--- src/rtl/riscv_pkg.sv ---
// Shared RV32I pipeline types: control bundle, ResultSrc encodings, ID/EX register layout.
// Latency: n/a (types and constants only).
// Backpressure: n/a.
package riscv_pkg;

    // Datapath width the registered bundle is laid out for; id_ex_stage XLEN must match.
    localparam int RV_XLEN = 32;

    // ResultSrc encodings, shared by the main decoder and the hazard interlock.
    localparam logic [1:0] RSRC_ALU = 2'b00;
    localparam logic [1:0] RSRC_MEM = 2'b01;
    localparam logic [1:0] RSRC_PC4 = 2'b10;

    typedef struct packed {
        logic       RegWrite;
        logic [1:0] ResultSrc;
        logic       MemWrite;
        logic       Jump;
        logic       Branch;
        logic       ALUSrc;
        logic [1:0] ImmSrc;
    } ctrl_s;

    // Everything held in the ID/EX pipeline register. All-zero is a bubble.
    typedef struct packed {
        ctrl_s               ctrl;
        logic [2:0]          alu_ctrl;
        logic                valid;
        logic [4:0]          rs1;
        logic [4:0]          rs2;
        logic [4:0]          rd;
        logic [RV_XLEN-1:0]  rd1;
        logic [RV_XLEN-1:0]  rd2;
        logic [RV_XLEN-1:0]  imm_ext;
        logic [RV_XLEN-1:0]  pc;
        logic [RV_XLEN-1:0]  pc_plus4;
    } id_ex_s;

endpackage

--- src/rtl/id_ex_stage_hazard_detect.sv ---
// Load-use and control-hazard interlock between Decode and Execute.
// Latency: purely combinational.
// Backpressure: stall_f_o/stall_d_o hold fetch and decode; flush_d_o squashes decode.
// Ports: D-side source indices and valid, E-side rd/ResultSrc/valid, pc_src_e_i
//        in; lu_o, stall_f_o, stall_d_o, flush_d_o out.
module hazard_detect
    import riscv_pkg::*;
(
    input  logic [4:0] rs1_d_i,
    input  logic [4:0] rs2_d_i,
    input  logic       valid_d_i,
    input  logic [4:0] rd_e_i,
    input  logic [1:0] result_src_e_i,
    input  logic       valid_e_i,
    input  logic       pc_src_e_i,
    output logic       lu_o,
    output logic       stall_f_o,
    output logic       stall_d_o,
    output logic       flush_d_o
);

    // rs2 is compared for every opcode: a spurious stall on an I-type is
    // cheaper than decoding which instructions really read rs2.
    assign lu_o = valid_e_i
                & (result_src_e_i == RSRC_MEM)
                & (rd_e_i != 5'd0)
                & valid_d_i
                & ((rs1_d_i == rd_e_i) | (rs2_d_i == rd_e_i));

    // A redirect discards D anyway, so holding fetch would only delay it.
    assign stall_f_o = lu_o & ~pc_src_e_i;
    assign stall_d_o = lu_o & ~pc_src_e_i;
    assign flush_d_o = pc_src_e_i;

endmodule

--- src/rtl/id_ex_stage.sv ---
// ID/EX pipeline register with load-use bubble, branch flush and saturating event counters.
// Latency: one cycle D->E; a load-use stall costs exactly one bubble.
// Backpressure: stall_f/stall_d hold upstream on load-use; flush_d squashes D on redirect.
// Ports: clk/rst; *_d decode-side bundle in; *_e execute-side bundle out;
//        pc_src_e redirect in; stall_f/stall_d/flush_d hazard controls; stall_cnt/flush_cnt.
module id_ex_stage
    import riscv_pkg::*;
#(
    parameter int XLEN  = 32,
    parameter int CNT_W = 16
) (
    input  logic             clk,
    input  logic             rst,
    input  ctrl_s            ctrl_d,
    input  logic [2:0]       alu_ctrl_d,
    input  logic             valid_d,
    input  logic [4:0]       rs1_d,
    input  logic [4:0]       rs2_d,
    input  logic [4:0]       rd_d,
    input  logic [XLEN-1:0]  rd1_d,
    input  logic [XLEN-1:0]  rd2_d,
    input  logic [XLEN-1:0]  imm_ext_d,
    input  logic [XLEN-1:0]  pc_d,
    input  logic [XLEN-1:0]  pc_plus4_d,
    input  logic             pc_src_e,
    output ctrl_s            ctrl_e,
    output logic [2:0]       alu_ctrl_e,
    output logic             valid_e,
    output logic [4:0]       rs1_e,
    output logic [4:0]       rs2_e,
    output logic [4:0]       rd_e,
    output logic [XLEN-1:0]  rd1_e,
    output logic [XLEN-1:0]  rd2_e,
    output logic [XLEN-1:0]  imm_ext_e,
    output logic [XLEN-1:0]  pc_e,
    output logic [XLEN-1:0]  pc_plus4_e,
    output logic             stall_f,
    output logic             stall_d,
    output logic             flush_d,
    output logic [CNT_W-1:0] stall_cnt,
    output logic [CNT_W-1:0] flush_cnt
);

    id_ex_s            id_ex_q, id_ex_d;
    logic [CNT_W-1:0]  stall_cnt_q, stall_cnt_d;
    logic [CNT_W-1:0]  flush_cnt_q, flush_cnt_d;
    logic              lu;

    hazard_detect u_hazard_detect (
        .rs1_d_i        (rs1_d),
        .rs2_d_i        (rs2_d),
        .valid_d_i      (valid_d),
        .rd_e_i         (id_ex_q.rd),
        .result_src_e_i (id_ex_q.ctrl.ResultSrc),
        .valid_e_i      (id_ex_q.valid),
        .pc_src_e_i     (pc_src_e),
        .lu_o           (lu),
        .stall_f_o      (stall_f),
        .stall_d_o      (stall_d),
        .flush_d_o      (flush_d)
    );

    always_comb begin
        id_ex_d     = '0;
        stall_cnt_d = stall_cnt_q;
        flush_cnt_d = flush_cnt_q;
        if (pc_src_e) begin
            // Wrong-path instruction in D is dropped; EX gets a bubble.
            if (flush_cnt_q != {CNT_W{1'b1}}) flush_cnt_d = flush_cnt_q + 1'b1;
        end else if (lu) begin
            // D is held upstream and re-presented; EX gets a bubble.
            if (stall_cnt_q != {CNT_W{1'b1}}) stall_cnt_d = stall_cnt_q + 1'b1;
        end else begin
            id_ex_d.ctrl     = valid_d ? ctrl_d : '0;
            id_ex_d.alu_ctrl = alu_ctrl_d;
            id_ex_d.valid    = valid_d;
            id_ex_d.rs1      = rs1_d;
            id_ex_d.rs2      = rs2_d;
            id_ex_d.rd       = rd_d;
            id_ex_d.rd1      = rd1_d;
            id_ex_d.rd2      = rd2_d;
            id_ex_d.imm_ext  = imm_ext_d;
            id_ex_d.pc       = pc_d;
            id_ex_d.pc_plus4 = pc_plus4_d;
        end
    end

    always_ff @(posedge clk or posedge rst) begin
        if (rst) begin
            id_ex_q     <= '0;
            stall_cnt_q <= '0;
            flush_cnt_q <= '0;
        end else begin
            id_ex_q     <= id_ex_d;
            stall_cnt_q <= stall_cnt_d;
            flush_cnt_q <= flush_cnt_d;
        end
    end

    assign ctrl_e     = id_ex_q.ctrl;
    assign alu_ctrl_e = id_ex_q.alu_ctrl;
    assign valid_e    = id_ex_q.valid;
    assign rs1_e      = id_ex_q.rs1;
    assign rs2_e      = id_ex_q.rs2;
    assign rd_e       = id_ex_q.rd;
    assign rd1_e      = id_ex_q.rd1;
    assign rd2_e      = id_ex_q.rd2;
    assign imm_ext_e  = id_ex_q.imm_ext;
    assign pc_e       = id_ex_q.pc;
    assign pc_plus4_e = id_ex_q.pc_plus4;
    assign stall_cnt  = stall_cnt_q;
    assign flush_cnt  = flush_cnt_q;

endmodule

--- config.mk ---
export PLATFORM = ihp-sg13g2
export DESIGN_NAME = id_ex_stage
export DESIGN_NICKNAME = d
export VERILOG_FILES = /design/src/rtl/riscv_pkg.sv /design/src/rtl/id_ex_stage_hazard_detect.sv /design/src/rtl/id_ex_stage.sv
export SDC_FILE = /design/constraint.sdc
export NUM_CORES = 1
export LEC_CHECK = 0
export ABC_AREA = 0
export BUFFER_PORTS_ARGS = -buffer_cell sg13g2_buf_2
export CORE_ASPECT_RATIO = 1.2
export CORE_MARGIN = 30
export CORE_UTILIZATION = 42
export DETAILED_ROUTE_END_ITERATION = 10
export PLACE_DENSITY = 0.76
export SETUP_SLACK_MARGIN = 0.15
export SKIP_LAST_GASP = 1
export SLEW_MARGIN = 5
export SYNTH_ARGS = -nofsm -noshare
export SYNTH_HDL_FRONTEND = slang
export SYNTH_HIERARCHICAL = 1
export SYNTH_SLANG_ARGS = --single-unit
--- constraint.sdc ---
create_clock -name clk -period 4.55 [get_ports clk]
set_clock_uncertainty 0.2 [all_clocks]
set_input_delay 0.2275 -clock clk [delete_from_list [all_inputs] [get_ports clk]]
set_output_delay 0.2275 -clock clk [all_outputs]
set_load 0.005 [all_outputs]
==> impl_metrics.csv, run 1 <==
group,metric,value,unit
worst_setup_path,slowest_delay,380,ps
timing,drv_fanout,0,
hold_path,hp-class,"input port to flop",
placement,placed_area,18300,sq um
detailed_routing,drc,0,
cells_and_area,design_area,22800,sq um
grt,use_metal4,0.00626,
worst_setup_path,startpoint_type,"input port",
power_and_ir_drop,cellPowerDensity,206,nW/um^2
grt,grt-ovfl-total,0,
power_and_ir_drop,switching_share,0.161,
power_and_ir_drop,switching_power,757,uW
cts,htreeDepth,2,
cells_and_area,area_delta_synth_final,59.9,%
grt,use_metal3,0.154,
logic_synthesis,syn_area_per_cell,24.5,sq um
worst_setup_path,cp_data_required_time,4520,ps
worst_setup_path,worstSetupEndpointType,"flop",
power_and_ir_drop,clock_power_share,0.324,
power_and_ir_drop,p_leak,927,nW
cts,cts_tree,"done",
power_and_ir_drop,peakVddDrop,0.00186,V
cts,clock_sinks,220,
grt,grt_pass1_vias,7199,
timing,worst_slack,1890,ps
logic_synthesis,synth_nets,773,
timing,layout_worst_path_cycle_share,0.584,
floorplanning,rows,53,
timing,fmax,376,MHz
logic_synthesis,synthTopCellsByArea,"dfrbpq_1, and2_1, a21oi_1",
cells_and_area,final_util,0.678,
logic_synthesis,synth_common_cells,"dfrbpq_1, and2_1, a21oi_1",
logic_synthesis,synth_comb_area_leader,"simple AND/OR/NAND/NOR gates",
cts,cts-buffers-inserted,33,
worst_setup_path,cp_common_cell,"buf_1",
logic_synthesis,synth_compound_area_frac,0.0191,
logic_synthesis,synth-simple-area-share,0.183,
floorplanning,tapCellCount,0,
cts,clkTransAtPathRegs,30,ps
timing,setup_viol,0,
detailed_routing,drtIter0Drc,522,
timing,rsz0062_at_grt,"no",
floorplanning,core,33600,sq um
grt,antenna_found_initial,0,
worst_setup_path,crit_type,"input port to flop",
grt,grt_pass1_wl,68400,um
worst_setup_path,worstPathArrival,2630,ps
cells_and_area,drive_above_1_share,0.370,
timing,relSlewSlack,0.874,
floorplanning,die_w,228,um
timing,period_minus_slack,2660,ps
logic_synthesis,synth_most_common_cell,"dfrbpq_1",
floorplanning,initial_utilization,0.424,
power_and_ir_drop,total_power,4.69,mW
logic_synthesis,ys_seq_area_frac,0.757,
detailed_routing,wl,50100,um
floorplanning,num_io_pins,414,
logic_synthesis,synth.mux.area_fraction,0.00510,
placement,post-place-cells,1036,
logic_synthesis,netlist_instances,582,
power_and_ir_drop,combPwrFrac,0.087,
cts,clock_tree.root_cell,"buf_8",
logic_synthesis,netlist.area_leader.share,0.757,
detailed_routing,wl_per_cell,39.8,um
cells_and_area,final_cells,1259,
cells_and_area,antennaDiodeCount,0,
grt,top_usage_layer,"Metal2",
grt,metal2_usage,0.282,
placement,hpwl,34300,um
detailed_routing,viasPerCell,5.64,
timing,holdWs,5.43,ps
grt,grt_max_degree,9,
run,cap_violations,0,
timing,setup_tns,0,ps
cells_and_area,nets,1451,
logic_synthesis,synth_flop_cell,"dfrbpq_1",
logic_synthesis,ys_warn_count,4,
detailed_routing,firstDrtPassIters,4,
detailed_routing,ant_nets,0,
floorplanning,die_h,262,um
timing,tightest_slew,317,ps
placement,place.gp.congestion,0.635,
power_and_ir_drop,seq_power_share,0.589,
floorplanning,design.die.area,59700,sq um
logic_synthesis,synth_cell_type_count,28,
power_and_ir_drop,intPower,3.93,mW
outcome,status,"finished clean",
worst_setup_path,crit_slowest_cell,"dlygate4sd3_1",
logic_synthesis,synthesis.area,14200,sq um
timing,finalMaxSlewViolations,0,
worst_setup_path,critPathMaxFanout,8,
grt,gr-usage-all-layers,0.107,
cts,cts_max_path_buffers,3,
timing,hold_viol,0,
placement,preCtsSetupSlack,2170,ps
worst_setup_path,worstPathCellList,"dlygate4sd3_1, buf_2, xor2_1, nor2_1, a22oi_1, nor2_1, nor2_1, buf_1, buf_1, buf_1, buf_1, buf_1, buf_1, and2_1",
logic_synthesis,synth-xor-area-share,0.0184,
placement,io_buffers,413,
detailed_routing,via_count,7097,
cts,clk_latency,300,ps
logic_synthesis,synth_top_cell_by_area,"dfrbpq_1",
logic_synthesis,ys_ff_latch,220,
cts,cts_resized,0,
-- kinds of logic (layout without fill, tap and decap cells) --
logic type      Yosys count  in the layout
mux                       4              4
simple gates            274            274
compound gates           29             29
buf+inv                  37            714
xor+xnor                 18             18
flops                   220            220
-- power by group through the flow --
stage / sequential [mW] / clock [mW] / combinational (mW)
2_1_floorplan: 2.81 / 0 / 0.0930
3_3_place_gp: 2.78 / 0 / 0.282
3_5_place_dp: 2.78 / 0 / 0.288
4_1_cts: 2.76 / 1.50 / 0.393
5_1_grt: 2.77 / 1.59 / 0.434
6_report: 2.76 / 1.52 / 0.408
-- sequential cells by signal, indices dropped and copies added (netlist names), 9 cells and up --
name and count:
ctrl_e 9, stall_cnt 16, rd1_e 32, pc_plus4_e 32, flush_cnt 16, imm_ext_e 32
pc_e 32, rd2_e 32
-- layer usage --
layer,vias up,wire length (um)
Metal2,3509,27900
Metal3,198,20600
Metal4,0,1620
Metal1,3390,-
Metal5,-,0
-- final timing paths --
kind	slack (ps)	endpoint	from	cells after the start
worst max-delay path	1890	rd1_e[15]$_DFF_PP0_	rs2_d[2]	14
worst min-delay path	5	ctrl_e[7]$_DFF_PP0_	valid_d	3
worst max register to register	2100	rd1_e[15]$_DFF_PP0_	rd_e[4]$_DFF_PP0_	12
worst min register to register	100	flush_cnt[4]$_DFFE_PP0P_	flush_cnt[4]$_DFFE_PP0P_	2
max in group asynchronous	2860	flush_cnt[8]$_DFFE_PP0P_	rst	7
min in group asynchronous	90	rd1_e[11]$_DFF_PP0_	rst	2
-- worst max-delay path: cells and delay by family --
family          cells  cell delay [ps]
xor+xnor            1              140
buf+inv             8             1540
simple gates        4              570
compound gates      1              140
-- layout by cell type (no fill, tap or decap), types with 5 or more instances in the layout --
master / n
buf_2: 413
dfrbpq_1: 220
and2_1: 196
dlygate4sd3_1: 189
buf_1: 64
buf_16: 28
a21oi_1: 25
nor2_1: 15
inv_1: 14
nand2_1: 13
xor2_1: 12
nand3_1: 10
nor4_2: 8
xnor2_1: 6
nor3_2: 5
nand2b_1: 5
buf_8: 5
-- final cells by class --
class / count / area (sq um)
clock buffers: 33 / 1390
fillers: 1359 / 10800
repair buffers: 666 / 7300
flip-flops and latches: 220 / 10800
multi-input cells: 325 / 3220
clock inverters: 1 / 10.9
inverters: 14 / 76.2
-- timing repair --
item / CTS / global route
setup buffers: 0 / 0
hold buffers: 189 / 0
endpoints found under the setup margin: 0 / 0
endpoints found under the hold margin: 188 / 0
(Power assumes the default switching activity.)
==> run 2: changes to the inputs <==
==> constraint.sdc (replaced) <==
create_clock -name clk -period 2.2 [get_ports clk]
set_clock_uncertainty 0.2 [all_clocks]
set_input_delay 0.11 -clock clk [delete_from_list [all_inputs] [get_ports clk]]
set_output_delay 0.11 -clock clk [all_outputs]
set_load 0.005 [all_outputs]
==> run 2 against run 1 <==
  * Critical path depth decreased by 4
  * Flip-flop and latch count unchanged
  * Design area increased by 0.45%
  * Highest routed layer unchanged
  * Critical endpoint is now stall_cnt[10]$_DFFE_PP0P_
  * Sequential power increased by 110%
  * Hold slack improved by 14 ps
  * Global-route usage decreased by 0.17 points
  * Die area unchanged
==> impl_metrics.csv, run 2 (synthesized netlist as in run 1, its figures left out) <==
group,metric,value,unit
outcome,status,"finished clean",
cells_and_area,drive_above_1_share,0.373,
cts,cts_max_path_buffers,3,
timing,setup_viol,0,
worst_setup_path,critPathMaxFanout,6,
floorplanning,die_w,228,um
placement,post-place-cells,1042,
cells_and_area,nets,1459,
timing,tightest_slew,333,ps
floorplanning,initial_utilization,0.424,
cts,clk_latency,300,ps
cts,cts_setup_buffers,0,
cts,clock_sinks,220,
placement,io_buffers,413,
cts,clkTransAtPathRegs,30,ps
grt,grt-ovfl-total,0,
cts,htreeDepth,2,
detailed_routing,drc,0,
detailed_routing,ant_nets,0,
timing,finalMaxSlewViolations,0,
cells_and_area,layout_common_cells,"buf_2, dfrbpq_1, and2_1, dlygate4sd3_1, buf_1",
power_and_ir_drop,p_leak,928,nW
timing,rsz0062_at_grt,"no",
timing,period_minus_slack,1900,ps
floorplanning,core,33600,sq um
cells_and_area,fillerInstances,1317,
grt,grt_pass1_wl,67400,um
detailed_routing,drtIter0Drc,479,
timing,hold_viol,0,
worst_setup_path,r2r-start,"rd_e[0]$_DFF_PP0_",
power_and_ir_drop,cellPowerDensity,423,nW/um^2
cts,cts_resized,0,
cts,cts-buffers-inserted,33,
detailed_routing,wl,49100,um
worst_setup_path,crit_start,"rs2_d[4]",
worst_setup_path,crit_type,"input port to flop",
cells_and_area,mostFrequentLayoutCell,"buf_2",
timing,drv_fanout,0,
worst_setup_path,startpoint_type,"input port",
floorplanning,rows,53,
floorplanning,design.die.area,59700,sq um
detailed_routing,via_count,7012,
floorplanning,num_io_pins,414,
grt,grt_pass1_vias,7100,
grt,grt_max_degree,9,
worst_setup_path,worstSetupEndpointType,"flop",
detailed_routing,firstDrtPassIters,4,
power_and_ir_drop,peakVddDrop,0.00512,V
timing,setup_tns,0,ps
hold_path,hp-class,"input port to flop",
detailed_routing,wl_per_cell,38.8,um
run,cap_violations,0,
cts,clock_tree.root_cell,"buf_8",
hold_path,min_from,"valid_d",
floorplanning,die_h,262,um
detailed_routing,viasPerCell,5.53,
worst_setup_path,cp_data_required_time,2140,ps
cts,cts_tree,"done",
placement,place.gp.congestion,0.642,
timing,layout_worst_path_cycle_share,0.864,
grt,gr-usage-all-layers,0.106,
floorplanning,tapCellCount,0,
placement,hpwl,33900,um
timing,relSlewSlack,0.867,
cells_and_area,final_cells,1267,
timing,fmax,526,MHz
worst_setup_path,worstPathArrival,1840,ps
cells_and_area,antennaDiodeCount,0,
cells_and_area,area_delta_synth_final,60.6,%
grt,antenna_found_initial,0,
run 2: cell types whose count changed in the layout (fill, tap and decap cells not counted):
cell           change
inv_4              +1
inv_1              -1
buf_4              +2
buf_2              +3
buf_1              +1
dlygate4sd3_1      +2
run 2: power by group:
part           switching, mW  internal (mW)
Combinational          0.354          0.489
Sequential            0.0803           5.63
Clock                   1.11           2.01
Total                   1.54           8.13
run 2: path summary, 6_finish.rpt:
check,endpoint,slack (ps),cells after the start
max in group asynchronous,alu_ctrl_e[1]$_DFF_PP0_,790,6
worst max register to register,stall_cnt[10]$_DFFE_PP0P_,390,8
min in group asynchronous,imm_ext_e[12]$_DFF_PP0_,380,4
worst min register to register,flush_cnt[4]$_DFFE_PP0P_,100,2
worst max-delay path,stall_cnt[10]$_DFFE_PP0P_,300,10
worst min-delay path,valid_e$_DFF_PP0_,20,3
run 2: repair_timing:
| item | in CTS | in global routing |
|---|---|---|
| hold endpoints to repair | 193 | 0 |
| hold buffers | 191 | 0 |
| setup endpoints to repair | 0 | 0 |
run 2: area by class of cell:
class                      instances  area [sq um]  share of cell area
clock buffer                      33          1390              0.0607
clock inverter                     1          10.9            0.000476
inverter                          14          81.6             0.00357
multi-input combinational        325          3220               0.141
sequential                       220         10800               0.471
timing repair buffer             674          7390               0.323
run 2: per-stage QoR:
stage | util | total power [mW] | hold WS (ps) | setup WS, ps | area (sq um)
final | 0.681 | 9.67 | 19.8 | 300 | 22900
after global routing | 0.681 | 9.91 | 31.7 | 203 | 22900
after CTS | 0.681 | 9.64 | 11.1 | 392 | 22900
after detailed placement | 0.547 | 6.34 | 60.6 | 432 | 18400
after global placement | 0.547 | 6.33 | 59.7 | 478 | 18400
after floorplan | - | 5.94 | -3.46 | 587 | 14200
run 2: critical path, cell delays in order:
cell and delay [ps]:
dlygate4sd3_1 380, buf_2 100, xor2_1 110, nor3_2 100, a22oi_1 120, nor2_1 150, nand2b_2 140, or3_2 260
nor3_1 200, xnor2_1 170
run 2: layer usage:
metal | track usage | wire length, um | vias up
Metal2 | 0.278 | 27100 | 3422
Metal5 | 0 | 0 | -
Metal1 | - | - | 3412
Metal3 | 0.153 | 20400 | 178
Metal4 | 0.00408 | 1650 | 0
==> run 3: changes to the inputs <==
--- a/config.mk
+++ b/config.mk
@@ -7,11 +7,13 @@
 export LEC_CHECK = 0
 export ABC_AREA = 0
 export BUFFER_PORTS_ARGS = -buffer_cell sg13g2_buf_2
+export CELL_PAD_IN_SITES_DETAIL_PLACEMENT = 0
+export CELL_PAD_IN_SITES_GLOBAL_PLACEMENT = 1
 export CORE_ASPECT_RATIO = 1.2
 export CORE_MARGIN = 30
-export CORE_UTILIZATION = 42
+export CORE_UTILIZATION = 34
 export DETAILED_ROUTE_END_ITERATION = 10
-export PLACE_DENSITY = 0.76
+export PLACE_DENSITY = 0.77
 export SETUP_SLACK_MARGIN = 0.15
 export SKIP_LAST_GASP = 1
 export SLEW_MARGIN = 5
==> run 3 against run 2 <==
  * Cell count did not move
  * Utilization fell by 13 points
  * First-iteration DRC count fell by 22%
  * Clock power barely moved
  * Setup slack improved by 19 ps
  * Global-route usage fell by 1.8 points
  * Wire length fell by 2.9%
  * Largest power group unchanged
  * Maximum frequency rose by 1.0%
  * Design area rose by 0.40%
  * Critical endpoint is now stall_cnt[13]$_DFFE_PP0P_
==> impl_metrics.csv, run 3 (synthesized netlist as in run 1, its figures left out) <==
group,metric,value,unit
grt,grt_pass1_wl,66100,um
timing,hold_viol,0,
detailed_routing,firstDrtPassIters,4,
detailed_routing,drtIter0Drc,372,
cells_and_area,layout_common_cells,"buf_2, dfrbpq_1, and2_1, dlygate4sd3_1, buf_1",
grt,grt-ovfl-total,0,
worst_setup_path,slowest_delay,380,ps
floorplanning,rows,59,
worst_setup_path,cp_data_required_time,2170,ps
cts,cts_tree,"done",
timing,layout_worst_path_cycle_share,0.855,
floorplanning,core,41500,sq um
placement,hpwl,35900,um
timing,drv_fanout,0,
timing,rsz0062_at_grt,"no",
detailed_routing,via_count,6672,
cts,clk_latency,300,ps
cts,cts-buffers-inserted,33,
worst_setup_path,critPathMaxFanout,6,
detailed_routing,drc,0,
cells_and_area,nets,1459,
cts,cts_max_path_buffers,3,
cts,clock_tree.root_cell,"buf_8",
worst_setup_path,reg2reg_depth,8,
worst_setup_path,reg2reg_slack,380,ps
floorplanning,design.die.area,70100,sq um
timing,fmax,532,MHz
grt,antenna_found_initial,0,
detailed_routing,viasPerCell,5.27,
worst_setup_path,r2r-start,"rd_e[0]$_DFF_PP0_",
floorplanning,num_io_pins,414,
timing,tightest_slew,377,ps
detailed_routing,wl_per_cell,37.6,um
cells_and_area,drive_above_1_share,0.380,
worst_setup_path,worstPathCellList,"dlygate4sd3_1, buf_2, xor2_1, nor3_2, a22oi_1, nor2_1, nand2b_2, or3_2, nor4_2, mux2_1",
worst_setup_path,worstPathArrival,1850,ps
floorplanning,tapCellCount,0,
floorplanning,die_h,284,um
grt,gr-usage-all-layers,0.0875,
cts,clkTransAtPathRegs,30,ps
timing,period_minus_slack,1880,ps
timing,setup_viol,0,
worst_setup_path,worstSetupEndpointType,"flop",
worst_setup_path,r2r-end,"stall_cnt[13]$_DFFE_PP0P_",
floorplanning,die_w,247,um
power_and_ir_drop,peakVddDrop,0.00552,V
cts,clock_sinks,220,
cts,htreeDepth,2,
timing,holdWs,10.4,ps
detailed_routing,wl,47700,um
cells_and_area,antennaDiodeCount,0,
hold_path,hp-class,"input port to async pin",
timing,finalMaxSlewViolations,0,
worst_setup_path,crit_slowest_cell,"dlygate4sd3_1",
power_and_ir_drop,p_leak,1390,nW
outcome,status,"finished clean",
worst_setup_path,critPathBufInv,2,
placement,place.gp.congestion,0.638,
grt,grt_max_degree,9,
worst_setup_path,crit_type,"input port to flop",
grt,grt_pass1_vias,7165,
detailed_routing,ant_nets,0,
worst_setup_path,startpoint_type,"input port",
power_and_ir_drop,cellPowerDensity,421,nW/um^2
timing,relSlewSlack,0.850,
placement,io_buffers,413,
floorplanning,initial_utilization,0.343,
cells_and_area,area_delta_synth_final,61.3,%
timing,setup_tns,0,ps
cells_and_area,mostFrequentLayoutCell,"buf_2",
run,cap_violations,0,
worst_setup_path,path_delay_family,"simple AND/OR/NAND/NOR gates",
run 3: cell type report:
class	instances	area, sq um
clock buffers	33	1390
repair buffers	674	7480
multi-input cells	325	3220
inverters	14	81.6
fillers	2082	18600
clock inverters	1	10.9
flip-flops and latches	220	10800
run 3: routing by layer:
layer   wire [um]  part of all wire  GRT usage  vias up
Metal1          -                 -          -     3413
Metal2      25900              0.54      0.223     3122
Metal3      20500              0.43      0.134      137
Metal4       1270             0.027    0.00253        0
Metal5          0                 0          0        -
run 3: repair_timing:
action | in CTS | in global routing
hold buffers | 190 | 0
setup buffers | 0 | 1
gates resized for setup | 0 | 1
endpoints found under the setup margin | 0 | 133
hold endpoints to repair | 193 | 0
run 3: worst max-delay path by stage:
stage               cells past startpoint         startpoint                   endpoint
finish                                 10           rs2_d[4]  stall_cnt[13]$_DFFE_PP0P_
global route                           10           rs1_d[0]  stall_cnt[10]$_DFFE_PP0P_
CTS                                     8  rd_e[3]$_DFF_PP0_        ctrl_e[6]$_DFF_PP0_
detailed placement                      9  rd_e[3]$_DFF_PP0_        rd1_e[23]$_DFF_PP0_
global placement                        9  rd_e[0]$_DFF_PP0_          pc_e[0]$_DFF_PP0_
floorplan                               8  rd_e[0]$_DFF_PP0_  stall_cnt[13]$_DFFE_PP0P_
run 3: worst min-delay path, delay by kind of cell:
kind / cells / cell delay [ps]
buffers and inverters: 3 / 270
run 3: metrics by stage:
| step | power [mW] | std cells | utilization | cell area [sq um] | setup slack, ps |
|---|---|---|---|---|---|
| detailed placement | 6.36 | 1042 | 0.444 | 18400 | 226 |
| floorplan | 5.94 | 582 | - | 14200 | 587 |
| CTS | 9.68 | 1266 | 0.552 | 22900 | 190 |
| global placement | 6.35 | 1042 | 0.444 | 18400 | 282 |
| finish | 9.66 | 1267 | 0.553 | 23000 | 319 |
| global route | 9.91 | 1267 | 0.553 | 23000 | 218 |
run 3: power breakdown:
| group | switching [mW] | total (mW) | internal (mW) |
|---|---|---|---|
| clock network | 1.10 | 3.11 | 2.01 |
| logic | 0.341 | 0.838 | 0.497 |
| registers | 0.0809 | 5.71 | 5.63 |
| total | 1.52 | 9.66 | 8.14 |
